--- config.mk ---
export PLATFORM = asap7
export DESIGN_NAME = sequential_magnitude_comparator
export DESIGN_NICKNAME = d
export VERILOG_FILES = /design/src/rtl/sequential_magnitude_comparator_pkg.sv /design/src/rtl/sequential_magnitude_comparator_slice_compare_cascade.sv /design/src/rtl/sequential_magnitude_comparator.sv
export SDC_FILE = /design/constraint.sdc
export NUM_CORES = 1
export LEC_CHECK = 0
export ABC_AREA = 1
export BUFFER_PORTS_ARGS = -buffer_cell BUFx2_ASAP7_75t_R
export CORE_MARGIN = 3
export CORE_UTILIZATION = 40
export CORNER = WC
export CTS_CLUSTER_DIAMETER = 25
export DETAILED_ROUTE_END_ITERATION = 7
export PLACE_DENSITY = 0.75
export REMOVE_ABC_BUFFERS = 1
export SYNTH_ARGS = -nofsm -noshare
export SYNTH_HDL_FRONTEND = slang
export SYNTH_SLANG_ARGS = --single-unit
--- constraint.sdc ---
# times in ps, capacitances in fF
create_clock -name clk -period 410 [get_ports clk]
set_input_delay 0 -clock clk [delete_from_list [all_inputs] [get_ports clk]]
set_output_delay 0 -clock clk [all_outputs]
set_load 10 [all_outputs]
--- src/rtl/sequential_magnitude_comparator_pkg.sv ---
// Shared defaults, state and result encodings for the sequential magnitude comparator.
package sequential_magnitude_comparator_pkg;

  localparam int WIDTH_DEF   = 24;
  localparam int SLICE_DEF   = 6;
  localparam int NSLICES_DEF = WIDTH_DEF / SLICE_DEF;

  typedef enum logic {
    S_IDLE = 1'b0,
    S_RUN  = 1'b1
  } state_e;

  typedef enum logic [1:0] {
    RES_EQ = 2'd0,
    RES_GT = 2'd1,
    RES_LT = 2'd2
  } res_e;

  // Cascade bits are {gt, lt, eq}; gt wins over lt, and anything else
  // (including all-zero) reads as equal.
  function automatic res_e norm_cascade(input logic [2:0] casc);
    res_e r;
    casez (casc)
      3'b1??:  r = RES_GT;
      3'b01?:  r = RES_LT;
      default: r = RES_EQ;
    endcase
    return r;
  endfunction

endpackage

--- src/rtl/sequential_magnitude_comparator_slice_compare_cascade.sv ---
// One unsigned slice compare; an equal slice passes the incoming running result through.
module slice_compare_cascade
  import sequential_magnitude_comparator_pkg::*;
#(
  parameter int SLICE = SLICE_DEF
) (
  input  logic [SLICE-1:0] a_i,
  input  logic [SLICE-1:0] b_i,
  input  res_e             res_i,
  output res_e             res_o
);

  always_comb begin
    res_o = res_i;
    if (a_i > b_i) begin
      res_o = RES_GT;
    end else if (a_i < b_i) begin
      res_o = RES_LT;
    end
  end

endmodule

--- src/rtl/sequential_magnitude_comparator.sv ---
// Multi-cycle magnitude comparator: one SLICE-bit slice per clock, least-significant first.
// state  | meaning
// S_IDLE | waiting for start; result outputs hold the last completed compare
// S_RUN  | walking slices, running result kept in run_q
module sequential_magnitude_comparator
  import sequential_magnitude_comparator_pkg::*;
#(
  parameter int WIDTH = WIDTH_DEF,
  parameter int SLICE = SLICE_DEF
) (
  input  logic             clk,
  input  logic             rst,
  input  logic             start,
  input  logic [WIDTH-1:0] a,
  input  logic [WIDTH-1:0] b,
  input  logic             gti,
  input  logic             lti,
  input  logic             eqi,
  output logic             busy,
  output logic             done,
  output logic             gto,
  output logic             lto,
  output logic             eqo
);

  localparam int NSLICES = WIDTH / SLICE;
  localparam int IDXW    = (NSLICES > 1) ? $clog2(NSLICES) : 1;
  localparam logic [IDXW-1:0] LAST_IDX = IDXW'(NSLICES - 1);

  state_e            state_q;
  logic [IDXW-1:0]   idx_q;
  logic [WIDTH-1:0]  a_q;
  logic [WIDTH-1:0]  b_q;
  res_e              run_q;
  res_e              run_d;
  logic              busy_q;
  logic              done_q;
  logic              gto_q;
  logic              lto_q;
  logic              eqo_q;
  logic [SLICE-1:0]  a_slice;
  logic [SLICE-1:0]  b_slice;

  always_comb begin
    a_slice = a_q[idx_q*SLICE +: SLICE];
    b_slice = b_q[idx_q*SLICE +: SLICE];
  end

  slice_compare_cascade #(
    .SLICE (SLICE)
  ) u_slice (
    .a_i   (a_slice),
    .b_i   (b_slice),
    .res_i (run_q),
    .res_o (run_d)
  );

  always_ff @(posedge clk) begin
    if (rst) begin
      state_q <= S_IDLE;
      idx_q   <= '0;
      busy_q  <= 1'b0;
      done_q  <= 1'b0;
      gto_q   <= 1'b0;
      lto_q   <= 1'b0;
      eqo_q   <= 1'b1;
    end else begin
      done_q <= 1'b0;
      case (state_q)
        S_IDLE: begin
          if (start) begin
            a_q     <= a;
            b_q     <= b;
            run_q   <= norm_cascade({gti, lti, eqi});
            idx_q   <= '0;
            busy_q  <= 1'b1;
            state_q <= S_RUN;
          end
        end
        S_RUN: begin
          run_q <= run_d;
          idx_q <= idx_q + IDXW'(1);
          // Last slice: publish the result on the same edge it is computed.
          if (idx_q == LAST_IDX) begin
            idx_q   <= '0;
            busy_q  <= 1'b0;
            done_q  <= 1'b1;
            gto_q   <= (run_d == RES_GT);
            lto_q   <= (run_d == RES_LT);
            eqo_q   <= (run_d == RES_EQ);
            state_q <= S_IDLE;
          end
        end
        default: state_q <= S_IDLE;
      endcase
    end
  end

  assign busy = busy_q;
  assign done = done_q;
  assign gto  = gto_q;
  assign lto  = lto_q;
  assign eqo  = eqo_q;

endmodule
==> results_dict.tcl, run 1 <==
set metrics [dict create \
    fp.dieW_um 17.4 \
    leakagePower_nw 848 \
    area_growth_pct 38.0 \
    grt_use_m3 0.0877 \
    wl_m3_um 519 \
    post_synth.cell_area_avg_um2 0.121 \
    netlist_area_um2 51.8 \
    start_util 0.413 \
    cpPeakStageDelay_ps 137 \
    cp_slowest_cell "DFFHQNx3" \
    ir_worst_vdd_mv 2.68 \
    portBuffers 57 \
    worstPathCellList "INVx3 -> BUFx6f -> NOR2x1 -> OAI21x1 -> NAND2x1 -> NOR2x2 -> NOR2x1 -> NAND2x1 -> NOR2x2 -> BUFx6f -> NAND3x1 -> AOI21x1 -> OAI21x1" \
    grt_max_degree 48 \
    cts_buffer_depth 2 \
    max_freq_ghz 2.02 \
    cp-end-kind "register" \
    busiest_layer "M2" \
    num_rows 41 \
    fin_util 0.570 \
    min_path_type "in2reg" \
    grt_pass1_wl_um 1810 \
    max-cap-violations 0 \
    grtUsagem2 0.0915 \
    grt_use_m4 0.0238 \
    die_area_um2 302 \
    grt_pass1_vias 4080 \
    grt_usage 0.0460 \
    tightest_slew_ps 152 \
    n_antenna_cell 0 \
    startpoint_type "register" \
    violations "setup timing" \
    wl_m4_um 106 \
    drtPass1Iterations 4 \
    wl_m2_um 428 \
    postRouteAntennaNets 0 \
    drv_slew 0 \
    drc_errors 0 \
    period_share 1.21 \
    vias_per_cell 5.60 \
    slew_headroom 0.524 \
    nFillCells 666 \
    ys_seq_elements 58 \
    synth.distinct_cells 25 \
    path_clk_slew_ps 32 \
    drive_gt1_frac 0.495 \
    numCtsBuffers 9 \
    cts_setup_buffers 0 \
    worstSetupPathType "reg2reg" \
    cp.required_ps 478 \
    yosys_warnings 1 \
    die_h_um 17.4 \
    seq_area_frac_synth 0.326 \
    routabilityCongestion 0.553 \
    powerDensity_mw_per_mm2 7060 \
    netlist_instances 427 \
    clock_sinks 58 \
    cts_tree "done" \
    fin_skew_ps 5.64 \
    synth_top_area_cell "DFFHQNx1" \
    routedWlPerCell_um 1.55 \
    htreeDepth 3 \
    synthTopCellsByArea "DFFHQNx1, NAND2x1, NOR2x1" \
    cp_max_fo 7 \
    outcome "finished, violations left" \
    fin_crit_ps 495 \
    nNetsFinal 701 \
    vias 4112 \
    clk_latency_ps 90 \
    ioPinCount 59 \
    root_buffer "BUFx4" \
    gr-total-overflow 0 \
    dpl.cell_count 582 \
    final_cells 734 \
    setup_viol 5 \
    yosys.area.top_type_share 0.326 \
    final.setup.worst_slack_ps -85.4 \
    arrival_ps 564 \
    dp_hpwl_um 824 \
    rsz0062_at_grt "true" \
    core_um2 126 \
    finalWirelength_um 1140 \
    hold_viol_final 0 \
    drt_iter0_drc 62 \
]
## path summary, 6_finish.rpt
check / to / slack (ps) / startpoint / depth (start not counted)
min: b_q[9] / 11 / b[9] / 5
min reg2reg: b_q[12] / 100 / b_q[12] / 2
max: run_q[0] / -85 / idx_q[0] / 13
max reg2reg: run_q[0] / -85 / idx_q[0] / 13
## registers in the layout (all words and copies together) (netlist names)
signal / flops
a_q: 24
b_q: 24
busy: 1
done: 1
eqo: 1
gto: 1
idx_q: 2
lto: 1
run_q: 2
state_q: 1
## critical path, delay by kind of cell, from the launching register on
family,cells,cell delay [ps]
simple gates,7,170
flops,1,137
compound gates,3,66
buf+inv,3,98
## power by group
group	internal (mW)	switching (mW)	total (mW)
registers	0.162	0.0168	0.179
logic	0.101	0.0933	0.195
clock network	0.0814	0.0491	0.131
total	0.345	0.159	0.505
## layout make-up
cell class              count  area [µm²]  share of cell area
well taps                  82        2.39              0.0334
multi-input cells         297        29.6               0.413
inverters                  46        2.08              0.0292
repair buffers            235        18.3               0.255
clock inverters             1      0.0729             0.00102
flip-flops and latches     58        17.0               0.237
clock buffers              15        2.20              0.0308
## per-layer routing
layer | part of all wire | vias to the layer above
M7 | 0 | -
M6 | 0 | 0
M2 | 0.38 | 2135
M3 | 0.46 | 141
M5 | 0.071 | 2
M1 | - | 1789
M4 | 0.093 | 45
## through the flow
stage	hold WS [ps]	setup WS (ps)	power [mW]	TNS [ps]	area [µm²]
4_1_cts	-41.8	-86.0	0.503	-415	70.2
5_1_grt	8.15	-106	0.522	-511	71.5
3_5_place_dp	42.8	-85.3	0.351	-404	58.9
6_report	11.1	-85.4	0.505	-408	71.5
3_3_place_gp	42.6	-78.5	0.349	-370	58.9
2_1_floorplan	12.2	-493	0.320	-17427	48.5
## kinds of logic (layout without fill, tap and decap cells)
| kind of cell | count (synthesis) | count (layout) | share of synthesized area |
|---|---|---|---|
| and+or+nand+nor | 179 | 179 | 0.321 |
| AOI/OAI and AO/OA | 113 | 113 | 0.233 |
| buffers and inverters | 72 | 297 | 0.104 |
| DFF | 58 | 58 | 0.326 |
| xor gates and xnor gates | 4 | 4 | 0.0124 |
| adders and majority gates | 1 | 1 | 0.00253 |
## cell usage in the layout, fill, tap and decap left out, types with 10 or more instances in the layout
cell type,instances
NAND2x1,73
INVx1,43
OAI21x1,40
OA21x2,34
AOI21x1,17
AND2x2,12
DFFHQNx1,56
BUFx2,220
NOR2x2,10
AO21x1,21
AND3x1,18
NOR2x1,57
## synth_stat cells
| master | instances |
|---|---|
| NAND2x1 | 73 |
| DFFHQNx1 | 58 |
| NOR2x1 | 58 |
| INVx1 | 43 |
| OAI21x1 | 40 |
| OA21x2 | 34 |
| AO21x1 | 21 |
| AND3x1 | 18 |
| AOI21x1 | 17 |
| BUFx2 | 14 |
| AND2x2 | 12 |
| NOR2x2 | 9 |
| BUFx6f | 6 |
| BUFx12f | 5 |
| NAND2x2 | 3 |
| XOR2x2 | 3 |
| INVx3 | 2 |
| NAND3x1 | 2 |
| NOR3x1 | 2 |
| OR2x2 | 2 |
| BUFx4f | 1 |
| INVx2 | 1 |
| MAJx2 | 1 |
| OA211x2 | 1 |
| XNOR2x2 | 1 |
## repair_timing
action	CTS	global route
hold endpoints to repair	56	12
gates resized for setup	5	2
hold buffers	120	16
endpoints found under the setup margin	5	5
(Power assumes the default switching activity.)
==> inputs of run 2 (changes only) <==
--- a/config.mk
+++ b/config.mk
@@ -13,6 +13,7 @@
 export CTS_CLUSTER_DIAMETER = 25
 export DETAILED_ROUTE_END_ITERATION = 7
 export PLACE_DENSITY = 0.75
+export RECOVER_POWER = 100
 export REMOVE_ABC_BUFFERS = 1
 export SYNTH_ARGS = -nofsm -noshare
 export SYNTH_HDL_FRONTEND = slang
==> results_dict.tcl, run 2 (synthesis results as in run 1) <==
set metrics [dict create \
    cpPeakStageDelay_ps 137 \
    core_um2 126 \
    die_area_um2 302 \
    setup_viol 36 \
    violations "setup timing" \
    fin_util 0.569 \
    outcome "finished, violations left" \
    htreeDepth 3 \
    ir_worst_vdd_mv 2.68 \
    min_path_type "in2reg" \
    drv_slew 0 \
    cp_max_fo 7 \
    arrival_ps 564 \
    timing.hold.ws_ps 10.4 \
    nFillCells 668 \
    startpoint_type "register" \
    grt_pass1_wl_um 1810 \
    routedWlPerCell_um 1.54 \
    reg_top3 "a_q x24, b_q x24" \
    gr-total-overflow 0 \
    p_total_mw 0.505 \
    cts_buffer_depth 2 \
    area_growth_pct 37.9 \
    drt_iter0_drc 75 \
    dp_hpwl_um 824 \
    grt_usage 0.0460 \
    worst_r2r_path_depth 13 \
    fin_crit_ps 494 \
    fp.dieW_um 17.4 \
    cp_num_cells 13 \
    cp_slowest_cell "DFFHQNx3" \
    portBuffers 57 \
    clock_sinks 58 \
    reg2reg_to "run_q[0]" \
    leakagePower_nw 846 \
    slew_headroom 0.272 \
    nNetsFinal 701 \
    cts_setup_buffers 0 \
    drtPass1Iterations 4 \
    max_freq_ghz 2.02 \
    cp.required_ps 479 \
    numCtsBuffers 9 \
    vias_per_cell 5.60 \
    num_rows 41 \
    drc_errors 0 \
    hold_viol_final 0 \
    worstPathCellList "INVx3 -> BUFx6f -> NOR2x1 -> OAI21x1 -> NAND2x1 -> NOR2x2 -> NOR2x1 -> NAND2x1 -> NOR2x2 -> BUFx6f -> NAND3x1 -> AOI21x1 -> OAI21x1" \
    clk_latency_ps 90 \
    worstSetupPathType "reg2reg" \
    wl_m4_um 104 \
    whs_endpoint "busy" \
    cp-end-kind "register" \
    n_antenna_cell 0 \
    r2r-start "idx_q[0]" \
    wl_m2_um 428 \
    vias 4111 \
    holdCritStartpoint "rst" \
    powerDensity_mw_per_mm2 7070 \
    start_util 0.413 \
    ioPinCount 59 \
    crit_family "simple AND/OR/NAND/NOR gates" \
    cts_tree "done" \
    rsz0062_at_grt "true" \
    tightest_slew_ps 233 \
    grt_max_degree 48 \
    crit_buf_inv 3 \
    wl_m3_um 519 \
    path_clk_slew_ps 32 \
    finalWirelength_um 1130 \
    die_h_um 17.4 \
    layout_commonest_cell "BUFx2" \
    worstHoldPathCells 5 \
    postRouteAntennaNets 0 \
    max-cap-violations 0 \
    routabilityCongestion 0.553 \
    fin_skew_ps 5.64 \
    drive_gt1_frac 0.495 \
    ff2ff_setup_slack_ps -84 \
    final.setup.worst_slack_ps -84.5 \
    period_share 1.21 \
    final_cell_mix "BUFx2, NAND2x1, NOR2x1, DFFHQNx1, INVx1" \
    root_buffer "BUFx4" \
    grt_pass1_vias 4080 \
]
==> run 2: changes by cell type in the layout (fill, tap and decap cells not counted) <==
cell,delta
BUFx2,+1
BUFx6f,-1
==> run 2: routing by layer <==
metal | vias up | GRT usage
M1 | 1789 | -
M2 | 2134 | 0.0915
M3 | 141 | 0.0877
M4 | 45 | 0.0238
M5 | 2 | 0.0222
M6 | 0 | 0
M7 | - | 0
==> run 2: worst reg2reg max path, stage delays in order (launching register included) <==
cell	delay, ps
DFFHQNx3	137
INVx3	32
BUFx6f	38
NOR2x1	19
OAI21x1	22
NAND2x1	30
NOR2x2	25
NOR2x1	21
NAND2x1	26
NOR2x2	24
BUFx6f	29
NAND3x1	26
AOI21x1	23
OAI21x1	21
==> run 2: layout make-up <==
| class | instances | area [µm²] | share of cell area |
|---|---|---|---|
| multi-input combinational | 297 | 29.6 | 0.414 |
| timing repair buffer | 235 | 18.2 | 0.254 |
| sequential | 58 | 17.0 | 0.237 |
| tap | 82 | 2.39 | 0.0335 |
| clock buffer | 15 | 2.20 | 0.0308 |
| inverter | 46 | 2.08 | 0.0292 |
| clock inverter | 1 | 0.0729 | 0.00102 |
==> run 2: repair_timing <==
action	CTS	global route
setup endpoints to repair	5	5
hold buffers	120	16
gates resized for setup	5	2
endpoints found under the hold margin	56	12
==> run 2: worst max path at each step <==
stage | from | endpoint
floorplan | idx_q[0] | eqo
global placement | idx_q[0] | lto
detailed placement | idx_q[0] | lto
CTS | idx_q[0] | gto
global route | idx_q[0] | gto
finish | idx_q[0] | run_q[0]
==> run 2: stage by stage <==
step / cell area, µm² / cells / TNS (ps) / worst slack [ps]
3_3_place_gp: 58.9 / 582 / -370 / -78.5
6_report: 71.4 / 734 / -830 / -84.5
2_1_floorplan: 48.5 / 401 / -17427 / -493
4_1_cts: 70.2 / 718 / -415 / -86.0
5_1_grt: 71.4 / 734 / -1261 / -106
3_5_place_dp: 58.9 / 582 / -404 / -85.3
==> run 2: where the power goes <==
| part | internal [mW] | switching [mW] | leakage (nW) |
|---|---|---|---|
| registers | 0.162 | 0.0169 | 182 |
| clock network | 0.0814 | 0.0494 | 42.3 |
| logic | 0.101 | 0.0932 | 622 |
| total | 0.345 | 0.159 | 846 |
==> inputs of run 3 (changes only) <==
--- a/config.mk
+++ b/config.mk
@@ -13,8 +13,8 @@
 export CTS_CLUSTER_DIAMETER = 25
 export DETAILED_ROUTE_END_ITERATION = 7
 export PLACE_DENSITY = 0.75
-export RECOVER_POWER = 100
 export REMOVE_ABC_BUFFERS = 1
+export SKIP_LAST_GASP = 1
 export SYNTH_ARGS = -nofsm -noshare
 export SYNTH_HDL_FRONTEND = slang
 export SYNTH_SLANG_ARGS = --single-unit
==> results_dict.tcl, run 3 (synthesis results as in run 1) <==
set metrics [dict create \
    outcome "finished, violations left" \
    violations "setup timing" \
    finalWirelength_um 1140 \
    rsz0062_at_grt "true" \
    setup_viol 5 \
    nNetsFinal 701 \
    dp_hpwl_um 824 \
    htreeDepth 3 \
    reg2reg_to "run_q[0]" \
    fin_crit_ps 495 \
    cp_slowest_cell "DFFHQNx3" \
    drt_iter0_drc 78 \
    timing.hold.ws_ps 9.91 \
    whs_endpoint "busy" \
    cts_tree "done" \
    startpoint_type "register" \
    holdCritStartpoint "rst" \
    n_antenna_cell 0 \
    die_h_um 17.4 \
    vias 4119 \
    cpPeakStageDelay_ps 137 \
    drv_slew 0 \
    fin_util 0.569 \
    hold_viol_final 0 \
    crit_buf_inv 3 \
    die_area_um2 302 \
    gr-total-overflow 0 \
    area_growth_pct 37.9 \
    leakagePower_nw 847 \
    min_path_type "in2reg" \
    postRouteAntennaNets 0 \
    max-cap-violations 0 \
    worstSetupPathType "reg2reg" \
    fin_tns_setup_ps -405 \
    multi_input_area_um2 29.5 \
    drive_gt1_frac 0.494 \
    clock_sinks 58 \
    dpl.cell_count 582 \
    start_util 0.413 \
    numCtsBuffers 9 \
    layout_commonest_cell "BUFx2" \
    cp-end-kind "register" \
    clk_latency_ps 91 \
    p_total_mw 0.505 \
    root_buffer "BUFx4" \
    reg_top3 "a_q x24, b_q x24" \
    fin_skew_ps 5.77 \
    period_share 1.21 \
    grt_pass1_wl_um 1810 \
    final_cells 734 \
    vias_per_cell 5.61 \
    place_area_um2 58.9 \
    post-place-ws_ps -85.3 \
    nFillCells 663 \
    slew_headroom 0.526 \
    arrival_ps 564 \
    drtPass1Iterations 4 \
    routabilityCongestion 0.553 \
    grt_pass1_vias 4080 \
    tightest_slew_ps 152 \
    num_rows 41 \
    worstPathCellList "INVx3 -> BUFx6f -> NOR2x1 -> OAI21x1 -> NAND2x1 -> NOR2x2 -> NOR2x1 -> NAND2x1 -> NOR2x2 -> BUFx6f -> NAND3x1 -> AOI21x1 -> OAI21x1" \
    path_clk_slew_ps 32 \
    ir_worst_vdd_mv 2.68 \
    routedWlPerCell_um 1.55 \
    ff2ff_setup_slack_ps -85 \
    final-seq-area_um2 17.0 \
    wl_m4_um 102 \
    cp_num_cells 13 \
    drc_errors 0 \
    final.setup.worst_slack_ps -84.8 \
    grt_usage 0.0460 \
    portBuffers 57 \
    final_cell_mix "BUFx2, NAND2x1, NOR2x1, DFFHQNx1, INVx1" \
    core_um2 126 \
    cts_buffer_depth 2 \
    grt_max_degree 48 \
    cp_max_fo 7 \
    powerDensity_mw_per_mm2 7060 \
    worst_r2r_path_depth 13 \
    crit_family "simple AND/OR/NAND/NOR gates" \
    worstHoldPathCells 5 \
    wl_m3_um 518 \
    cp.required_ps 479 \
    ioPinCount 59 \
    max_freq_ghz 2.02 \
    r2r-start "idx_q[0]" \
    final_area_um2 71.5 \
    wl_m2_um 429 \
    fp.dieW_um 17.4 \
]
-- run 3: what timing repair did --
action / 4_1_cts / 5_1_grt
hold buffers: 120 / 16
setup endpoints to repair: 5 / 5
setup buffers: 0 / 0
hold endpoints to repair: 56 / 12
resized for setup: 5 / 1
gates cloned: 0 / 0
pin swaps: 0 / 0
-- run 3: cell type report --
cell class              count  share of cell area
flip-flops and latches     58               0.237
clock inverters             1             0.00102
clock buffers              15              0.0308
repair buffers            235               0.255
multi-input cells         297               0.413
well taps                  82              0.0335
inverters                  46              0.0292
-- run 3: power breakdown --
group	total, mW	internal [mW]	switching, mW	leakage (nW)
clock	0.131	0.0814	0.0493	42.3
sequential	0.179	0.162	0.0167	182
combinational	0.195	0.101	0.0932	623
total	0.505	0.345	0.159	847
-- run 3: worst max-delay path by stage --
stage                   from  slack (ps)        to
global route        idx_q[0]        -107       lto
finish              idx_q[0]         -85  run_q[0]
detailed placement  idx_q[0]         -85       lto
global placement    idx_q[0]         -79       lto
CTS                 idx_q[0]         -86       gto
floorplan           idx_q[0]        -493       eqo
-- run 3: routing by layer --
layer | up-vias | global-route usage | share of wire
M7 | - | 0 | 0
M6 | 0 | 0 | 0
M5 | 2 | 0.0222 | 0.073
M4 | 45 | 0.0238 | 0.090
M3 | 135 | 0.0877 | 0.46
M2 | 2148 | 0.0915 | 0.38
M1 | 1789 | - | -
-- run 3: worst min-delay path, stage by stage --
cell and delay (ps):
BUFx2 20, BUFx2 25, BUFx2 25, NOR2x1 24, OA21x2 31
